===== src/rtl/dmem_arbiter_if.sv =====
// Requester, memory and status signals of the data-memory arbiter.
// slave = arbiter side, master = requesters plus memory model side.
interface dmem_arbiter_if;
  logic        r0_req;
  logic        r0_we;
  logic        r0_byte;
  logic [15:0] r0_addr;
  logic [15:0] r0_wdata;
  logic        r0_gnt;
  logic        r0_valid;
  logic [15:0] r0_rdata;

  logic        r1_req;
  logic        r1_we;
  logic        r1_byte;
  logic [15:0] r1_addr;
  logic [15:0] r1_wdata;
  logic        r1_gnt;
  logic        r1_valid;
  logic [15:0] r1_rdata;

  logic        mem_we;
  logic        mem_re;
  logic        mem_sbyte;
  logic [15:0] mem_addr;
  logic [15:0] mem_wdata;
  logic [15:0] mem_rdata;

  logic        busy;
  logic        err;

  modport slave (
    input  r0_req, r0_we, r0_byte, r0_addr, r0_wdata,
    input  r1_req, r1_we, r1_byte, r1_addr, r1_wdata,
    input  mem_rdata,
    output r0_gnt, r0_valid, r0_rdata,
    output r1_gnt, r1_valid, r1_rdata,
    output mem_we, mem_re, mem_sbyte, mem_addr, mem_wdata,
    output busy, err
  );

  modport master (
    output r0_req, r0_we, r0_byte, r0_addr, r0_wdata,
    output r1_req, r1_we, r1_byte, r1_addr, r1_wdata,
    output mem_rdata,
    input  r0_gnt, r0_valid, r0_rdata,
    input  r1_gnt, r1_valid, r1_rdata,
    input  mem_we, mem_re, mem_sbyte, mem_addr, mem_wdata,
    input  busy, err
  );
endinterface


===== src/rtl/dmem_arbiter.sv =====
// Two-port data-memory arbiter: port 0 priority, port 1 starvation guard.
// Optional address range check enabled by defining DMEM_RANGE_CHK_EN.
//
// state  | meaning
// IDLE   | waiting for a request; arbitrate and latch the winner
// ACCESS | one memory cycle driven from the latch; gnt to winner
// RESP   | completion pulse (valid, err) to winner
module dmem_arbiter #(
  parameter int MEM_BYTES  = 43,
  parameter int STARVE_MAX = 4
) (
  input logic           clk,
  input logic           rst,
  dmem_arbiter_if.slave bus
);

  localparam int              CNT_W      = $clog2(STARVE_MAX + 1);
  localparam logic [CNT_W-1:0] STARVE_CNT = CNT_W'(STARVE_MAX);

  typedef enum logic [1:0] {IDLE, ACCESS, RESP} state_t;

  state_t             state_q, state_d;
  logic               win_q, win_d;
  logic               we_q, we_d;
  logic               byte_q, byte_d;
  logic [15:0]        addr_q, addr_d;
  logic [15:0]        wdata_q, wdata_d;
  logic               oor_q, oor_d;
  logic [CNT_W-1:0]   cnt_q, cnt_d;
  logic [15:0]        rdata0_q, rdata0_d;
  logic [15:0]        rdata1_q, rdata1_d;

  logic               win1;
  logic               sel_we;
  logic               sel_byte;
  logic [15:0]        sel_addr;
  logic [15:0]        sel_wdata;
  logic               oor_raw;
  logic               oor_sel;
  logic [15:0]        rd_val;

  assign win1      = bus.r1_req && (!bus.r0_req || (cnt_q == STARVE_CNT));
  assign sel_we    = win1 ? bus.r1_we    : bus.r0_we;
  assign sel_byte  = win1 ? bus.r1_byte  : bus.r0_byte;
  assign sel_addr  = win1 ? bus.r1_addr  : bus.r0_addr;
  assign sel_wdata = win1 ? bus.r1_wdata : bus.r0_wdata;

  // a word touches addr and addr+1, so its last legal start is one lower
  assign oor_raw = sel_byte ? (sel_addr > 16'(MEM_BYTES - 1))
                            : (sel_addr > 16'(MEM_BYTES - 2));

`ifdef DMEM_RANGE_CHK_EN
  assign oor_sel = oor_raw;
`else
  logic unused_oor;
  assign unused_oor = oor_raw;
  assign oor_sel    = 1'b0;
`endif

  assign rd_val = oor_q  ? 16'h0000 :
                  byte_q ? {8'h00, bus.mem_rdata[7:0]} : bus.mem_rdata;

  always_ff @(posedge clk or negedge rst) begin
    if (!rst) begin
      state_q  <= IDLE;
      win_q    <= 1'b0;
      we_q     <= 1'b0;
      byte_q   <= 1'b0;
      addr_q   <= '0;
      wdata_q  <= '0;
      oor_q    <= 1'b0;
      cnt_q    <= '0;
      rdata0_q <= '0;
      rdata1_q <= '0;
    end else begin
      state_q  <= state_d;
      win_q    <= win_d;
      we_q     <= we_d;
      byte_q   <= byte_d;
      addr_q   <= addr_d;
      wdata_q  <= wdata_d;
      oor_q    <= oor_d;
      cnt_q    <= cnt_d;
      rdata0_q <= rdata0_d;
      rdata1_q <= rdata1_d;
    end
  end

  always_comb begin
    state_d  = state_q;
    win_d    = win_q;
    we_d     = we_q;
    byte_d   = byte_q;
    addr_d   = addr_q;
    wdata_d  = wdata_q;
    oor_d    = oor_q;
    cnt_d    = cnt_q;
    rdata0_d = rdata0_q;
    rdata1_d = rdata1_q;

    case (state_q)
      IDLE: begin
        if (!bus.r1_req) cnt_d = '0;
        if (bus.r0_req || bus.r1_req) begin
          state_d = ACCESS;
          win_d   = win1;
          we_d    = sel_we;
          byte_d  = sel_byte;
          addr_d  = sel_addr;
          wdata_d = sel_wdata;
          oor_d   = oor_sel;
          if (win1)
            cnt_d = '0;
          else if (bus.r1_req && (cnt_q != STARVE_CNT))
            cnt_d = cnt_q + CNT_W'(1);
        end
      end
      ACCESS: begin
        state_d = RESP;
        // writes leave rdata alone unless the request was rejected
        if (!we_q || oor_q) begin
          if (win_q) rdata1_d = rd_val;
          else       rdata0_d = rd_val;
        end
      end
      RESP:    state_d = IDLE;
      default: state_d = IDLE;
    endcase
  end

  assign bus.busy      = (state_q != IDLE);
  assign bus.mem_we    = (state_q == ACCESS) &&  we_q && !oor_q;
  assign bus.mem_re    = (state_q == ACCESS) && !we_q && !oor_q;
  assign bus.mem_sbyte = byte_q;
  assign bus.mem_addr  = addr_q;
  assign bus.mem_wdata = wdata_q;

  assign bus.r0_gnt    = (state_q == ACCESS) && !win_q;
  assign bus.r1_gnt    = (state_q == ACCESS) &&  win_q;
  assign bus.r0_valid  = (state_q == RESP)   && !win_q;
  assign bus.r1_valid  = (state_q == RESP)   &&  win_q;
  assign bus.r0_rdata  = rdata0_q;
  assign bus.r1_rdata  = rdata1_q;
  assign bus.err       = (state_q == RESP)   &&  oor_q;

endmodule


===== src/flat_wrapper.sv =====
// flat-port wrapper written by rule: the top's interface ports become plain ports
module dmem_arbiter_flat 
#(
  parameter int MEM_BYTES  = 43,
  parameter int STARVE_MAX = 4
)
  (clk, rst, bus_r0_req, bus_r0_we, bus_r0_byte, bus_r0_addr, bus_r0_wdata, bus_r1_req, bus_r1_we, bus_r1_byte, bus_r1_addr, bus_r1_wdata, bus_mem_rdata, bus_r0_gnt, bus_r0_valid, bus_r0_rdata, bus_r1_gnt, bus_r1_valid, bus_r1_rdata, bus_mem_we, bus_mem_re, bus_mem_sbyte, bus_mem_addr, bus_mem_wdata, bus_busy, bus_err);
  dmem_arbiter_if bus_i ();
  input logic clk;
  input logic rst;
  input wire logic [$bits(bus_i.r0_req)-1:0] bus_r0_req;
  input wire logic [$bits(bus_i.r0_we)-1:0] bus_r0_we;
  input wire logic [$bits(bus_i.r0_byte)-1:0] bus_r0_byte;
  input wire logic [$bits(bus_i.r0_addr)-1:0] bus_r0_addr;
  input wire logic [$bits(bus_i.r0_wdata)-1:0] bus_r0_wdata;
  input wire logic [$bits(bus_i.r1_req)-1:0] bus_r1_req;
  input wire logic [$bits(bus_i.r1_we)-1:0] bus_r1_we;
  input wire logic [$bits(bus_i.r1_byte)-1:0] bus_r1_byte;
  input wire logic [$bits(bus_i.r1_addr)-1:0] bus_r1_addr;
  input wire logic [$bits(bus_i.r1_wdata)-1:0] bus_r1_wdata;
  input wire logic [$bits(bus_i.mem_rdata)-1:0] bus_mem_rdata;
  output wire logic [$bits(bus_i.r0_gnt)-1:0] bus_r0_gnt;
  output wire logic [$bits(bus_i.r0_valid)-1:0] bus_r0_valid;
  output wire logic [$bits(bus_i.r0_rdata)-1:0] bus_r0_rdata;
  output wire logic [$bits(bus_i.r1_gnt)-1:0] bus_r1_gnt;
  output wire logic [$bits(bus_i.r1_valid)-1:0] bus_r1_valid;
  output wire logic [$bits(bus_i.r1_rdata)-1:0] bus_r1_rdata;
  output wire logic [$bits(bus_i.mem_we)-1:0] bus_mem_we;
  output wire logic [$bits(bus_i.mem_re)-1:0] bus_mem_re;
  output wire logic [$bits(bus_i.mem_sbyte)-1:0] bus_mem_sbyte;
  output wire logic [$bits(bus_i.mem_addr)-1:0] bus_mem_addr;
  output wire logic [$bits(bus_i.mem_wdata)-1:0] bus_mem_wdata;
  output wire logic [$bits(bus_i.busy)-1:0] bus_busy;
  output wire logic [$bits(bus_i.err)-1:0] bus_err;
  assign bus_i.r0_req = bus_r0_req;
  assign bus_i.r0_we = bus_r0_we;
  assign bus_i.r0_byte = bus_r0_byte;
  assign bus_i.r0_addr = bus_r0_addr;
  assign bus_i.r0_wdata = bus_r0_wdata;
  assign bus_i.r1_req = bus_r1_req;
  assign bus_i.r1_we = bus_r1_we;
  assign bus_i.r1_byte = bus_r1_byte;
  assign bus_i.r1_addr = bus_r1_addr;
  assign bus_i.r1_wdata = bus_r1_wdata;
  assign bus_i.mem_rdata = bus_mem_rdata;
  assign bus_r0_gnt = bus_i.r0_gnt;
  assign bus_r0_valid = bus_i.r0_valid;
  assign bus_r0_rdata = bus_i.r0_rdata;
  assign bus_r1_gnt = bus_i.r1_gnt;
  assign bus_r1_valid = bus_i.r1_valid;
  assign bus_r1_rdata = bus_i.r1_rdata;
  assign bus_mem_we = bus_i.mem_we;
  assign bus_mem_re = bus_i.mem_re;
  assign bus_mem_sbyte = bus_i.mem_sbyte;
  assign bus_mem_addr = bus_i.mem_addr;
  assign bus_mem_wdata = bus_i.mem_wdata;
  assign bus_busy = bus_i.busy;
  assign bus_err = bus_i.err;
  dmem_arbiter #(.MEM_BYTES(MEM_BYTES), .STARVE_MAX(STARVE_MAX)) u_core (.clk(clk), .rst(rst), .bus(bus_i));
endmodule

===== config.mk =====
export PLATFORM = ihp-sg13g2
export DESIGN_NAME = dmem_arbiter_flat
export DESIGN_NICKNAME = d
export VERILOG_FILES = /design/src/rtl/dmem_arbiter_if.sv /design/src/rtl/dmem_arbiter.sv /design/src/flat_wrapper.sv
export SDC_FILE = /design/constraint.sdc
export NUM_CORES = 1
export LEC_CHECK = 0
export BUFFER_PORTS_ARGS = -buffer_cell sg13g2_buf_2
export CAP_MARGIN = 20
export CORE_MARGIN = 22
export CORE_UTILIZATION = 50
export DETAILED_ROUTE_END_ITERATION = 16
export HOLD_SLACK_MARGIN = 0.08
export PLACE_DENSITY = 0.95
export SYNTH_ARGS = -nofsm -noshare
export SYNTH_HDL_FRONTEND = slang
export SYNTH_SLANG_ARGS = --single-unit
export TNS_END_PERCENT = 100

===== constraint.sdc =====
create_clock -name clk -period 2.4 [get_ports clk]
set_input_delay 0.12 -clock clk [delete_from_list [all_inputs] [get_ports clk]]
set_output_delay 0.12 -clock clk [all_outputs]
set_load 0.01 [all_outputs]

# [Yosys cells after proc, flatten, opt, wreduce, memory -nomap -nowiden]
# Index checks and enable logic that the tools add are counted.
[totals] ff_bits=72 latchBits=0 ram_bits=0 rom_bits=0 in_bits=88 out_inout_bits=73 elab_cells=45 mem_count=0
[op_classes] addsub=1 n_mul=0 n_div=0 order_cmp=0 n_eq_ne=5 shift=0 n_mux=11 n_bitwise=1 n_reduce_logical=18
[op_table] cell="$mux 16" count=3
[op_table] cell="$mux 3" count=4
[op_table] cell="$logic_and 1x1->1" count=8
[op_table] cell="$reduce_and 3->1" count=2
[op_table] cell="$pmux 2 s2" count=1
[op_table] cell="$add 3x1->3 const B" count=1
[op_table] cell="$eq 3x3->1 const B" count=1
[op_table] cell="$logic_not 1->1" count=3
[op_table] cell="$ne 3x3->1 const B" count=1
[op_table] cell="$eq 2x1->1 const B" count=1
[op_table] cell="$eq 2x2->1 const B" count=1
[op_table] cell="$logic_not 2->1" count=1
[op_table] cell="$logic_or 1x1->1" count=2
[op_table] cell="$mux 1" count=2
[op_table] cell="$mux 2" count=1
[op_table] cell="$ne 2x1->1 const B" count=1
[op_table] cell="$reduce_and 2->1" count=1
[op_table] cell="$reduce_bool 2->1" count=1
[op_table] cell="$not 1->1" count=1

# [Longest topological paths before layout]
# Gate-level depths: netlist (run 1).
[logic_depth] depth_word=5 ltp_mapped=6 ltp_nobuf=4

# [Worst setup path before layout (run 1)]
# No wires, ideal clock.
[synth_timing] kind="register -> register" start="register u_core.state_q[1]" end="register u_core.rdata0_q[10], in the netlist u_core.bus.r0_rdata[10]" t_arrival_ns=0.862 t_required_ns=2.278 setup_slack_ns=1.416 stages_incl_launch_ff=5 period_less_slack_ns=0.984 cell_sequence="dfrbpq_1 nand2b_2 nor3_2 buf_8 mux2_1"
[synth_via] elab_chain_len=2
[synth_rtl] item="from (decl)" line_no="dmem_arbiter.sv:22" source="state_t state_q, state_d;"
[synth_rtl] item="from (signal assigned)" line_no="dmem_arbiter.sv:76" source="state_q <= state_d;"
[synth_rtl] item="$eq 2x1->1" line_no="dmem_arbiter.sv:101" source="case (state_q)"
[synth_rtl] item="$reduce_and 3->1 (no line)"
[synth_rtl] item="to (signal assigned)" line_no="dmem_arbiter.sv:84" source="rdata0_q <= rdata0_d;"
[synth_rtl] item="to (decl)" line_no="dmem_arbiter.sv:30" source="logic [15:0] rdata0_q, rdata0_d;"
# No other way between the ends.
# A chain may end at the register's enable or synchronous reset.

# [Final worst setup path (run 1)]
[layout_timing] start="register u_core.cnt_q[2]" end="register u_core.addr_q[6], in the netlist u_core.bus.mem_addr[6]"
[layout_via] elab_chain_len=4
[layout_rtl] item="from (decl)" line_no="dmem_arbiter.sv:29" source="logic [CNT_W-1:0] cnt_q, cnt_d;"
[layout_rtl] item="from (signal assigned)" line_no="dmem_arbiter.sv:83" source="cnt_q <= cnt_d;"
[layout_rtl] item="$eq 3x3->1" line_no="dmem_arbiter.sv:42" source="assign win1 = bus.r1_req && (!bus.r0_req || (cnt_q == STARVE_CNT));"
[layout_rtl] item="$logic_or 1x1->1" line_no="dmem_arbiter.sv:42"
[layout_rtl] item="$logic_and 1x1->1" line_no="dmem_arbiter.sv:42"
[layout_rtl] item="$mux 16" line_no="dmem_arbiter.sv:45" source="assign sel_addr = win1 ? bus.r1_addr : bus.r0_addr;"
[layout_rtl] item="to (signal assigned)" line_no="dmem_arbiter.sv:80" source="addr_q <= addr_d;"
[layout_rtl] item="to (decl)" line_no="dmem_arbiter.sv:26" source="logic [15:0] addr_q, addr_d;"
# No other way between the ends.

==> reports/qor_table.md, run 1 <==
| Stage | Metric | Value |
| --- | --- | --- |
| sta | Count of endpoints failing hold in the final timing report | 0 |
| global routing | Global-route total usage across every layer | 0.1122 |
| sta | Unrepaired setup endpoints after global routing | false |
| setup path | CP Launch Type | flop |
| setup path | Worst-case register-to-register setup slack | 0.51 ns |
| sta | Max Clock Freq | 0.5304 GHz |
| sta | Setup TNS after final layout | 0 ns |
| setup path | Worst setup endpoint | u_core.bus.mem_addr[6]$_DFFE_PN0P_ |
| place | Placer Congestion | 0.6291 |
| outcome | Result of the run | complete, but fails checks |
| yosys | Most area-hungry cell type in the Yosys netlist | sg13g2_dfrbpq_1 |
| routing | Detailed Routing Iterations Pass 1 | 4 |
| sta | Crit share post-route | 0.7856 |
| sta | Relative slew slack | 0.8998 |
| power | Ratio of total power to cell area | 587.6 nW/um^2 |
| global routing | Initial antenna violation count | 0 |
| floorplan | Area of the core | 11430 um^2 |
| sta | # setup viols final | 0 |
| routing | Via count normalized by instance count | 5.877 |
| sta | Worst-Margin Slew | 0.2512 ns |
| global routing | Overflow left after global routing | 0 |
| clocking | Deepest clock path buffer count | 2 |
| sta | Pins over their fanout limit | 1 |
| setup path | Worst-case reg-to-reg path depth | 8 |
| yosys | Post-synth net total | 393 |
| floorplan | Horizontal die dimension | 152.4 um |
| cells and area | Area growth, synth to finish | 56.87% |
| place | Count of input and output buffers | 159 |
| routing | Vias after detailed routing | 3491 |
| clocking | Clk sinks | 72 |
| yosys | Share of the synthesized area in the top cell type | 0.6003 |
| setup path | Critical Path Source | u_core.cnt_q[2]$_DFFE_PN0P_ |
| yosys | Warning count from the yosys run | 1 |
| clocking | Post-cts sizing count | 0 |
| clocking | Deepest level of the CTS H-tree | 4 |
| place | Placed cell area | 7363 um^2 |
| yosys | Distinct cell type count after synthesis | 25 |
| setup path | Critical path data arrival time | 2.10 ns |
| power | Maximum vdd drop | 6673 uV |
| clocking | CTS tree | built |
| outcome | Violated checks | fanout limit |
| clocking | Root buffer cell | sg13g2_buf_4 |
| cells and area | Count of filler cells inserted in the layout | 398 |
| min path | Hold/Removal Path Class | in -> reg |
| clocking | CTS clk-pin slew, worst paths | 0.03 ns |
| sta | Number of pins with negative max-slew slack in the final report | 0 |
| yosys | Area of the mapped netlist | 5877 um^2 |
| setup path | R2R Path Start | u_core.cnt_q[2]$_DFFE_PN0P_ |
| floorplan | DIE AREA | 23230 um^2 |
| place | HPWL after DPL | 12.42 mm |
| floorplan | Row cnt | 28 |
| sta | Minimum clock period after layout | 1.885 ns |
| sta | Final clock skew | 0.004660 ns |
| cells and area | NumNets Final | 676 |
| yosys | Flip-flop and latch count after synthesis | 72 |
| run | MaxCap Viol Count | 0 |
| cells and area | Share of post-route cells with drive strength above 1 | 0.3148 |
| routing | Detailed router's first-iteration violation count | 378 |
| routing | DR WL/cell | 31.92 um |
| floorplan | Well-tap cell count | 0 |
| floorplan | Initial core utilization | 0.5141 |
| setup path | CP Max Fanout | 8 |
| cells and area | Count of inserted antenna diode cells | 0 |
| setup path | CP endpoint kind | flop |
| power | LEAKAGE | 238.1 nW |
| global routing | First-pass GRT wire length | 28.06 mm |
| global routing | Pin count of the biggest net entering global routing | 17 |
| setup path | Endpoint of the worst-slack reg-to-reg timing path | u_core.bus.mem_addr[6]$_DFFE_PN0P_ |
| yosys | Register area share after synthesis | 0.6003 |
| floorplan | I/O pin total | 161 |
| yosys | Syn avg cell area | 19.27 um^2 |
| global routing | Number of global-route vias before repair | 3523 |
| clocking | TritonCTS Buffers | 17 |
| setup path | Type of the worst setup path | reg -> reg |
| cells and area | Multi-input logic area | 1900 um^2 |
| clocking | Worst skew pair latency | 0.33 ns |
| cells and area | Footprint of the flip-flops and latches | 3527 um^2 |
| yosys | Leading cell types by total area after synthesis | sg13g2_dfrbpq_1, sg13g2_mux2_1, sg13g2_a22oi_1, sg13g2_a21oi_1, sg13g2_nand2_1 |
| routing | Antenna Violating Nets Remaining | 0 |
| yosys | Cells after synthesis | 305 |
| setup path | Worst path required time | 2.62 ns |
| routing | Count of unresolved DRC violations after routing | 0 |
| floorplan | Floorplan die height | 152.4 um |
| routing | Detailed-route wire length | 18.96 mm |
| cells and area | Final non-filler cell area | 9219 um^2 |
## cell usage after synthesis
library cell and instances:
sg13g2_nand2_1 38, sg13g2_nand2_2 1, sg13g2_a21oi_2 1, sg13g2_inv_1 40
sg13g2_nor3_1 2, sg13g2_buf_2 4, sg13g2_nor2_1 5, sg13g2_or4_1 1
sg13g2_a22oi_1 34, sg13g2_a21o_1 2, sg13g2_nor3_2 1, sg13g2_buf_1 9
sg13g2_mux2_1 27, sg13g2_dfrbpq_1 72, sg13g2_nor2b_1 12, sg13g2_nand2b_1 1
sg13g2_o21ai_1 4, sg13g2_nor4_1 1, sg13g2_nor2_2 1, sg13g2_a21oi_1 35
sg13g2_tielo 1, sg13g2_buf_4 2, sg13g2_nand2b_2 1, sg13g2_mux2_2 6
sg13g2_buf_8 4
## timing repair
| item | CTS | global route |
|---|---|---|
| setup buffers | 0 | 0 |
| hold buffers | 87 | 0 |
| endpoints found under the hold margin | 72 | 0 |
## through the flow
stage                     power, W  hold slack [ns]  utilization  setup slack, ns  cells
after floorplan           0.003304           0.2170            -            1.416    305
after global placement    0.003931           0.2864       0.6441            1.101    482
after detailed placement  0.004012           0.2871       0.6441           0.9673    482
after CTS                 0.005320          0.09958       0.8065           0.6311    594
after global routing      0.005669           0.1035       0.8065           0.3914    594
final                     0.005417           0.1179       0.8065           0.5146    594
## kinds of logic (layout without fill, tap and decap cells)
kind of cell    after synthesis  after routing  share of synthesized area
flops                        72             72                     0.6003
buf+inv                      59            348                    0.07535
compound gates               76             76                     0.1298
other cells                   1              1                   0.001235
mux                          33             33                     0.1038
simple gates                 64             64                    0.08955
## placed cells by master (no fill, tap or decap), drive strengths merged
cell type	count
or4	1
nor2b	12
nand2b	2
mux2	33
a22oi	34
inv	48
nor3	3
tielo	1
dlygate4sd3	87
buf	213
nor2	6
a21oi	36
nor4	1
nand2	39
o21ai	4
a21o	2
dfrbpq	72
## registers in the layout, indices dropped and copies added, names as in the netlist
name / count
u_core.we_q: 1
u_core.bus.mem_wdata: 16
u_core.win_q: 1
u_core.state_q: 2
u_core.bus.mem_sbyte: 1
u_core.bus.r1_rdata: 16
u_core.cnt_q: 3
u_core.bus.mem_addr: 16
u_core.bus.r0_rdata: 16
## routing by layer
metal   up-vias  routed length, um  track usage
Metal1     1657                  -            -
Metal2     1634              10000       0.2999
Metal5        -                  0            0
Metal4        0               1443      0.01159
Metal3      200               7517       0.1564
## worst min path at each step
stage	start	to	slack (ns)	cells past startpoint
2_1_floorplan	rst	u_core.bus.mem_addr[0]$_DFFE_PN0P_	0.22	0
3_5_place_dp	u_core.bus.mem_wdata[10]$_DFFE_PN0P_	u_core.bus.mem_wdata[10]$_DFFE_PN0P_	0.29	2
5_1_grt	bus_r0_req	u_core.cnt_q[1]$_DFFE_PN0P_	0.10	4
4_1_cts	bus_r0_req	u_core.cnt_q[1]$_DFFE_PN0P_	0.1	4
3_3_place_gp	u_core.bus.mem_wdata[12]$_DFFE_PN0P_	u_core.bus.mem_wdata[12]$_DFFE_PN0P_	0.29	2
6_report	bus_r0_req	u_core.cnt_q[1]$_DFFE_PN0P_	0.12	4
## final cells by class
class,instances,area share
Sequential cell,72,0.3826
Inverter,40,0.02362
Clock buffer,17,0.04251
Timing Repair Buffer,283,0.3397
Tie cell,1,0.0007872
Multi-Input combinational cell,173,0.2061
Clock inverter,8,0.004723
## worst max-delay path: stages (launching register included)
cell and delay [ns]:
sg13g2_dfrbpq_1 0.21, sg13g2_nor2b_1 0.22, sg13g2_a21o_1 0.21, sg13g2_buf_1 0.18, sg13g2_buf_1 0.16, sg13g2_buf_1 0.18, sg13g2_a21oi_1 0.12, sg13g2_a22oi_1 0.10
sg13g2_dlygate4sd3_1 0.39
## where the power goes
part / switching, W / internal (W) / total [W]
clock network: 0.000331 / 0.000512 / 0.000843
registers: 0.000231 / 0.00238 / 0.00261
logic: 0.000855 / 0.00110 / 0.00196
total: 0.00142 / 0.00400 / 0.00542
Power figures use the tool's default switching activity.
==> run 2: changes to the inputs <==
- CORE_UTILIZATION: 50 -> 48
- PLACE_DENSITY: 0.95 -> 0.92
- clock period: 2.4 -> 1.9 ns (I/O delays scaled with it)
==> reports/qor_table.md, run 2 (synthesis gave the netlist of run 1 again) <==
| Stage | Metric | Value | vs previous |
| --- | --- | --- | --- |
| outcome | Result of the run | complete, but fails checks |  |
| outcome | Violated checks | fanout limit |  |
| routing | Sum of Metal4 wire segment lengths after detailed routing | 1.339 mm | -7.2% |
| setup path | Worst path required time | 2.11 ns | -0.51 ns |
| power | Ratio of total power to cell area | 738.2 nW/um^2 | +26% |
| setup path | Longest individual stage delay on the worst path | 0.42 ns | +0.03 ns |
| clocking | TritonCTS Buffers | 17 | unchanged |
| routing | Antenna Violating Nets Remaining | 0 | unchanged |
| sta | Max Clock Freq | 0.5663 GHz | +6.8% |
| routing | Count of unresolved DRC violations after routing | 0 | unchanged |
| global routing | Pin count of the biggest net entering global routing | 17 | unchanged |
| setup path | CP endpoint kind | flop |  |
| sta | Final clock skew | 0.003086 ns | -0.001574 ns |
| sta | Setup TNS after final layout | 0 ns | unchanged |
| global routing | Metal2 Use GR | 0.2812 | -0.01870 |
| routing | Metal2 routed wirelength after detailed routing | 9.704 mm | -3.0% |
| clocking | CTS tree | built |  |
| routing | Detailed-route wire length | 18.75 mm | -1.1% |
| min path | Startpoint of the lowest-slack hold path | u_core.bus.r1_rdata[7]$_DFFE_PN0P_ |  |
| floorplan | Area of the core | 12100 um^2 | +5.9% |
| floorplan | Floorplan die height | 154.7 um | +1.5% |
| routing | Routed length on Metal3 | 7.707 mm | +2.5% |
| floorplan | Horizontal die dimension | 154.7 um | +1.5% |
| sta | Pins over their fanout limit | 1 | unchanged |
| setup path | Worst path most repeated cell | sg13g2_buf_2 |  |
| clocking | CTS clk-pin slew, worst paths | 0.03 ns | about the same |
| floorplan | DIE AREA | 23920 um^2 | +3.0% |
| sta | Unrepaired setup endpoints after global routing | false |  |
| setup path | CP Launch Type | flop |  |
| clocking | Clk sinks | 72 | unchanged |
| sta | Number of pins with negative max-slew slack in the final report | 0 | unchanged |
| min path | Hold/Removal Path Class | reg -> reg |  |
| place | Setup Slack @ Placement | 0.5731 ns | -0.3942 ns |
| routing | Detailed router's first-iteration violation count | 303 | -20% |
| floorplan | I/O pin total | 161 | unchanged |
| setup path | CP Max Fanout | 8 | unchanged |
| place | Count of input and output buffers | 159 | unchanged |
| clocking | Deepest level of the CTS H-tree | 4 | unchanged |
| setup path | Slowest stage cell on the critical path | sg13g2_dlygate4sd3_1 |  |
| sta | Relative slew slack | 0.9044 | +0.004597 |
| routing | DR WL/cell | 31.52 um | -1.3% |
| place | HPWL after DPL | 12.21 mm | -1.7% |
| cells and area | Area growth, synth to finish | 57.24% |  |
| global routing | First-pass GRT wire length | 26.70 mm | -4.8% |
| power | LEAKAGE | 277.5 nW | +17% |
| cells and area | Most common cell after layout, fill and taps aside | sg13g2_buf_2 |  |
| min path | Worst Hold End | u_core.bus.r1_rdata[7]$_DFFE_PN0P_ |  |
| setup path | Critical path data arrival time | 1.98 ns | -0.12 ns |
| place | Placer Congestion | 0.6070 | -3.5% |
| setup path | Endpoint of the worst-slack reg-to-reg timing path | u_core.bus.mem_wdata[9]$_DFFE_PN0P_ |  |
| clocking | Worst skew pair latency | 0.33 ns | about the same |
| global routing | Most utilized layer in the global route result | Metal2 |  |
| global routing | Overflow left after global routing | 0 | unchanged |
| setup path | Worst-case reg-to-reg path depth | 7 | -1 |
| floorplan | Initial core utilization | 0.4856 | -0.02852 |
| routing | Detailed Routing Iterations Pass 1 | 4 | unchanged |
| clocking | Deepest clock path buffer count | 2 | unchanged |
| sta | Count of endpoints failing hold in the final timing report | 0 | unchanged |
| global routing | Global-route total usage across every layer | 0.1055 | -0.006654 |
| sta | Minimum clock period after layout | 1.766 ns | -0.1195 ns |
| global routing | Initial antenna violation count | 0 | unchanged |
| cells and area | Count of inserted antenna diode cells | 0 | unchanged |
| cells and area | Final core area utilization | 0.7636 | -0.04294 |
| setup path | Type of the worst setup path | reg -> reg |  |
| routing | Via count normalized by instance count | 5.812 | -1.1% |
| routing | Vias after detailed routing | 3458 | -0.95% |
| global routing | Metal3 Use GR | 0.1473 | -0.009162 |
| setup path | R2R Path Start | u_core.cnt_q[2]$_DFFE_PN0P_ |  |
| global routing | Number of global-route vias before repair | 3421 | -2.9% |
| setup path | Critical path, cell by cell | nor2b_1, a21o_1, buf_2, buf_2, a21oi_1, a22oi_1, dlygate4sd3_1 |  |
| floorplan | Row cnt | 29 | +3.6% |
| sta | # setup viols final | 0 | unchanged |
| global routing | Metal4 routing resource usage after global routing | 0.01180 | +0.0002098 |
| cells and area | Leading cell types in the layout, fill and taps excluded | sg13g2_buf_2, sg13g2_dlygate4sd3_1, sg13g2_dfrbpq_1 |  |
| clocking | Root buffer cell | sg13g2_buf_4 |  |
| sta | Min setup slack post-route | 0.1341 ns | -0.3805 ns |
| sta | Worst-Margin Slew | 0.2397 ns | -0.01153 ns |
| run | MaxCap Viol Count | 0 | unchanged |
| floorplan | Well-tap cell count | 0 | unchanged |
| cells and area | Share of post-route cells with drive strength above 1 | 0.3193 | +0.004513 |
| setup path | Worst-case register-to-register setup slack | 0.13 ns | -0.38 ns |
| cells and area | NumNets Final | 677 | +0.15% |
| min path | Hold Path Stages | 1 | -3 |
| sta | Crit share post-route | 0.9294 | +0.1438 |
| power | Maximum vdd drop | 8898 uV | +33% |
[run 2: cell types whose count changed in the layout (fill, tap and decap cells not counted)]
cell                  delta
sg13g2_buf_1             -3
sg13g2_buf_2             +3
sg13g2_dlygate4sd3_1     +1
[run 2: worst max path at each step]
stage / endpoint / from / slack (ns) / cells after the start
floorplan: u_core.bus.r0_rdata[10]$_DFFE_PN0P_ / u_core.state_q[1]$_DFFE_PN0P_ / 0.92 / 4
CTS: u_core.bus.mem_wdata[10]$_DFFE_PN0P_ / u_core.cnt_q[2]$_DFFE_PN0P_ / 0.21 / 7
detailed placement: u_core.bus.mem_wdata[10]$_DFFE_PN0P_ / u_core.cnt_q[2]$_DFFE_PN0P_ / 0.57 / 6
global placement: u_core.bus.mem_wdata[14]$_DFFE_PN0P_ / u_core.cnt_q[2]$_DFFE_PN0P_ / 0.67 / 6
global route: u_core.bus.mem_wdata[9]$_DFFE_PN0P_ / u_core.cnt_q[2]$_DFFE_PN0P_ / 0.06 / 7
finish: u_core.bus.mem_wdata[9]$_DFFE_PN0P_ / u_core.cnt_q[2]$_DFFE_PN0P_ / 0.13 / 7
[run 2: stage by stage]
step	cell area (um^2)	cells	hold WS (ns)	power [W]
after floorplan	5877	305	0.1920	0.004173
after global placement	7365	482	0.2660	0.004972
after detailed placement	7365	482	0.2664	0.005054
after CTS	9237	595	0.3123	0.006709
after global routing	9241	595	0.3143	0.007095
final	9241	595	0.3173	0.006822
[run 2: final cells by class]
class / instances / area (um^2)
clock buffers: 17 / 391.9
clock inverters: 8 / 43.55
fillers: 441 / 2861
inverters: 40 / 217.7
multi-input cells: 173 / 1900
flip-flops and latches: 72 / 3527
tie cells: 1 / 7.258
repair buffers: 284 / 3153
[run 2: where the power goes]
group          internal, W  total (W)  switching, W
Combinational      0.00140    0.00248       0.00108
Clock             0.000646    0.00105      0.000407
Sequential         0.00301    0.00328      0.000275
Total              0.00506    0.00682       0.00177
[run 2: metal layers]
metal	vias up	part of all wire
Metal2	1623	0.52
Metal4	2	0.071
Metal3	173	0.41
Metal5	-	0.00011
Metal1	1660	-
[run 2: repair_timing]
| action | in CTS | in global routing |
|---|---|---|
| endpoints found under the hold margin | 72 | 0 |
| hold buffers | 88 | 0 |
| endpoints found under the setup margin | 0 | 3 |
| resized for setup | 0 | 2 |
| setup buffers | 0 | 0 |
[run 2: worst max-delay path, delay by kind of cell (launching register included)]
kind                   cells  cell delay, ns
DFF                        1            0.21
AOI/OAI and AO/OA          3            0.50
and+or+nand+nor            1            0.19
buffers and inverters      3            0.75
==> run 3: changes to the inputs <==
- PLACE_DENSITY: 0.92 -> 0.81
==> reports/qor_table.md, run 3 (synthesis gave the netlist of run 1 again) <==
| Stage | Metric | Value | vs previous |
| --- | --- | --- | --- |
| cells and area | Count of filler cells inserted in the layout | 441 | unchanged |
| routing | Count of unresolved DRC violations after routing | 0 | unchanged |
| min path | Hold/Removal Path Class | reg -> reg |  |
| floorplan | Row cnt | 29 | unchanged |
| clocking | Root buffer cell | sg13g2_buf_4 |  |
| global routing | Global-route total usage across every layer | 0.1039 | -0.001550 |
| setup path | Cell type group with the largest total delay on the critical path | buffers and inverters |  |
| cells and area | Share of post-route cells with drive strength above 1 | 0.3154 | -0.003891 |
| global routing | Pin count of the biggest net entering global routing | 17 | unchanged |
| place | HPWL after DPL | 12.38 mm | +1.4% |
| power | Ratio of total power to cell area | 732.4 nW/um^2 | -0.79% |
| setup path | CP Max Fanout | 8 | unchanged |
| floorplan | Horizontal die dimension | 154.7 um | unchanged |
| setup path | CP endpoint kind | flop |  |
| power | Maximum vdd drop | 7591 uV | -15% |
| clocking | CTS tree | built |  |
| sta | Number of pins with negative max-slew slack in the final report | 0 | unchanged |
| sta | Count of endpoints failing hold in the final timing report | 0 | unchanged |
| routing | Via count normalized by instance count | 5.730 | -1.4% |
| routing | Vias after detailed routing | 3415 | -1.2% |
| sta | # setup viols final | 0 | unchanged |
| setup path | Slowest stage cell on the critical path | sg13g2_dlygate4sd3_1 |  |
| floorplan | Well-tap cell count | 0 | unchanged |
| setup path | Type of the worst setup path | reg -> reg |  |
| routing | DR WL/cell | 30.42 um | -3.5% |
| floorplan | I/O pin total | 161 | unchanged |
| cells and area | Leading cell types in the layout, fill and taps excluded | sg13g2_buf_2, sg13g2_dlygate4sd3_1, sg13g2_dfrbpq_1 |  |
| floorplan | DIE AREA | 23920 um^2 | unchanged |
| place | Placer Congestion | 0.6186 | +1.9% |
| global routing | Initial antenna violation count | 0 | unchanged |
| floorplan | Area of the core | 12100 um^2 | unchanged |
| floorplan | Floorplan die height | 154.7 um | unchanged |
| routing | Detailed router's first-iteration violation count | 297 | -2.0% |
| setup path | Critical path, cell by cell | nor2b_1, a21o_1, buf_1, buf_1, a21oi_1, a22oi_1, dlygate4sd3_1 |  |
| sta | Max Clock Freq | 0.5790 GHz | +2.3% |
| clocking | Number of buffers inserted to repair setup after CTS | 0 | unchanged |
| sta | Minimum clock period after layout | 1.727 ns | -0.03887 ns |
| global routing | Overflow left after global routing | 0 | unchanged |
| sta | Crit share post-route | 0.9090 | -0.02046 |
| global routing | Number of global-route vias before repair | 3512 | +2.7% |
| routing | Detailed Routing Iterations Pass 1 | 6 | +2 |
| global routing | First-pass GRT wire length | 26.68 mm | -0.10% |
| routing | Antenna Violating Nets Remaining | 0 | unchanged |
| clocking | TritonCTS Buffers | 17 | unchanged |
| cells and area | Final core area utilization | 0.7639 | about the same |
| sta | Setup TNS after final layout | 0 ns | unchanged |
| clocking | CTS clk-pin slew, worst paths | 0.03 ns | about the same |
| floorplan | Initial core utilization | 0.4856 | unchanged |
| clocking | Post-cts sizing count | 0 | unchanged |
| outcome | Result of the run | complete, but fails checks |  |
| cells and area | Area growth, synth to finish | 57.30% | about the same |
| run | MaxCap Viol Count | 0 | unchanged |
| cells and area | Count of inserted antenna diode cells | 0 | unchanged |
| sta | Relative slew slack | 0.8941 | -0.01036 |
| outcome | Violated checks | fanout limit |  |
| cells and area | Most common cell after layout, fill and taps aside | sg13g2_buf_2 |  |
| setup path | CP Launch Type | flop |  |
| sta | Worst-Margin Slew | 0.2657 ns | +0.02598 ns |
| cells and area | NumNets Final | 678 | +0.15% |
| clocking | Deepest level of the CTS H-tree | 4 | unchanged |
| place | Count of input and output buffers | 159 | unchanged |
| clocking | Worst skew pair latency | 0.34 ns | about the same |
| power | LEAKAGE | 279.0 nW | +0.55% |
| setup path | Critical path data arrival time | 1.95 ns | -0.03 ns |
| setup path | Worst path required time | 2.12 ns | about the same |
| clocking | Clk sinks | 72 | unchanged |
| sta | Pins over their fanout limit | 1 | unchanged |
| setup path | Longest individual stage delay on the worst path | 0.39 ns | -0.03 ns |
| clocking | Deepest clock path buffer count | 2 | unchanged |
| routing | Detailed-route wire length | 18.13 mm | -3.3% |
| sta | Unrepaired setup endpoints after global routing | false |  |
| setup path | Worst path most repeated cell | sg13g2_buf_1 |  |
| setup path | WP buf/inv | 3 | unchanged |
| sta | Final clock skew | 0.004261 ns | +0.001175 ns |
## run 3: changes by cell type in the layout (fill, tap and decap cells not counted)
cell,change
sg13g2_buf_2,-2
sg13g2_buf_1,+3
## run 3: per-layer routing
metal   global-route usage  vias up  routed length, um
Metal5                   0        -                  7
Metal4             0.01238        2               1200
Metal3              0.1532      172               7888
Metal2              0.2658     1575               9031
Metal1                   -     1666                  -
## run 3: cell type report
cell class	count	area, um^2	area share
clock buffer	17	391.9	0.04239
clock inverter	8	43.55	0.004710
inverter	40	217.7	0.02355
multi-input combinational	173	1900	0.2055
sequential	72	3527	0.3816
tie	1	7.258	0.0007851
timing repair buffer	285	3157	0.3415
## run 3: final timing paths
kind | from | endpoint | slack, ns | cells after the start
max | u_core.cnt_q[2]$_DFFE_PN0P_ | u_core.bus.mem_wdata[12]$_DFFE_PN0P_ | 0.17 | 7
min reg2reg | u_core.bus.r0_rdata[8]$_DFFE_PN0P_ | u_core.bus.r0_rdata[8]$_DFFE_PN0P_ | 0.32 | 1
min in group asynchronous | rst | u_core.bus.mem_addr[6]$_DFFE_PN0P_ | 0.38 | 2
min | u_core.bus.r0_rdata[8]$_DFFE_PN0P_ | u_core.bus.r0_rdata[8]$_DFFE_PN0P_ | 0.32 | 1
max in group asynchronous | rst | u_core.bus.r1_rdata[1]$_DFFE_PN0P_ | 0.97 | 4
max reg2reg | u_core.cnt_q[2]$_DFFE_PN0P_ | u_core.bus.mem_wdata[12]$_DFFE_PN0P_ | 0.17 | 7
## run 3: timing repair
item / in CTS / in global routing
endpoints found under the setup margin: 0 / 0
hold buffers: 88 / 0
hold endpoints to repair: 73 / 0
## run 3: worst reg2reg max path, delay by kind of cell (launching register included)
| kind | cells | stage delay (ns) |
|---|---|---|
| AND/OR/NAND/NOR | 1 | 0.20 |
| buffers and inverters | 3 | 0.76 |
| AO/OA/AOI/OAI | 3 | 0.44 |
| flip-flops | 1 | 0.22 |
## run 3: report_power, final
group | internal, W | total (W) | switching, W
clock network | 0.000647 | 0.00106 | 0.000417
logic | 0.00140 | 0.00243 | 0.00103
registers | 0.00301 | 0.00328 | 0.000266
## run 3: stage by stage
step / hold WS [ns] / cells / area [um^2] / power, W / worst slack, ns
after floorplan: 0.1920 / 305 / 5877 / 0.004173 / 0.9161
after global placement: 0.2638 / 483 / 7372 / 0.004989 / 0.6915
after detailed placement: 0.2709 / 483 / 7372 / 0.005059 / 0.5989
after CTS: 0.3157 / 596 / 9244 / 0.006708 / 0.2225
after global routing: 0.3056 / 596 / 9244 / 0.007083 / 0.08441
final: 0.3181 / 596 / 9244 / 0.006770 / 0.1730
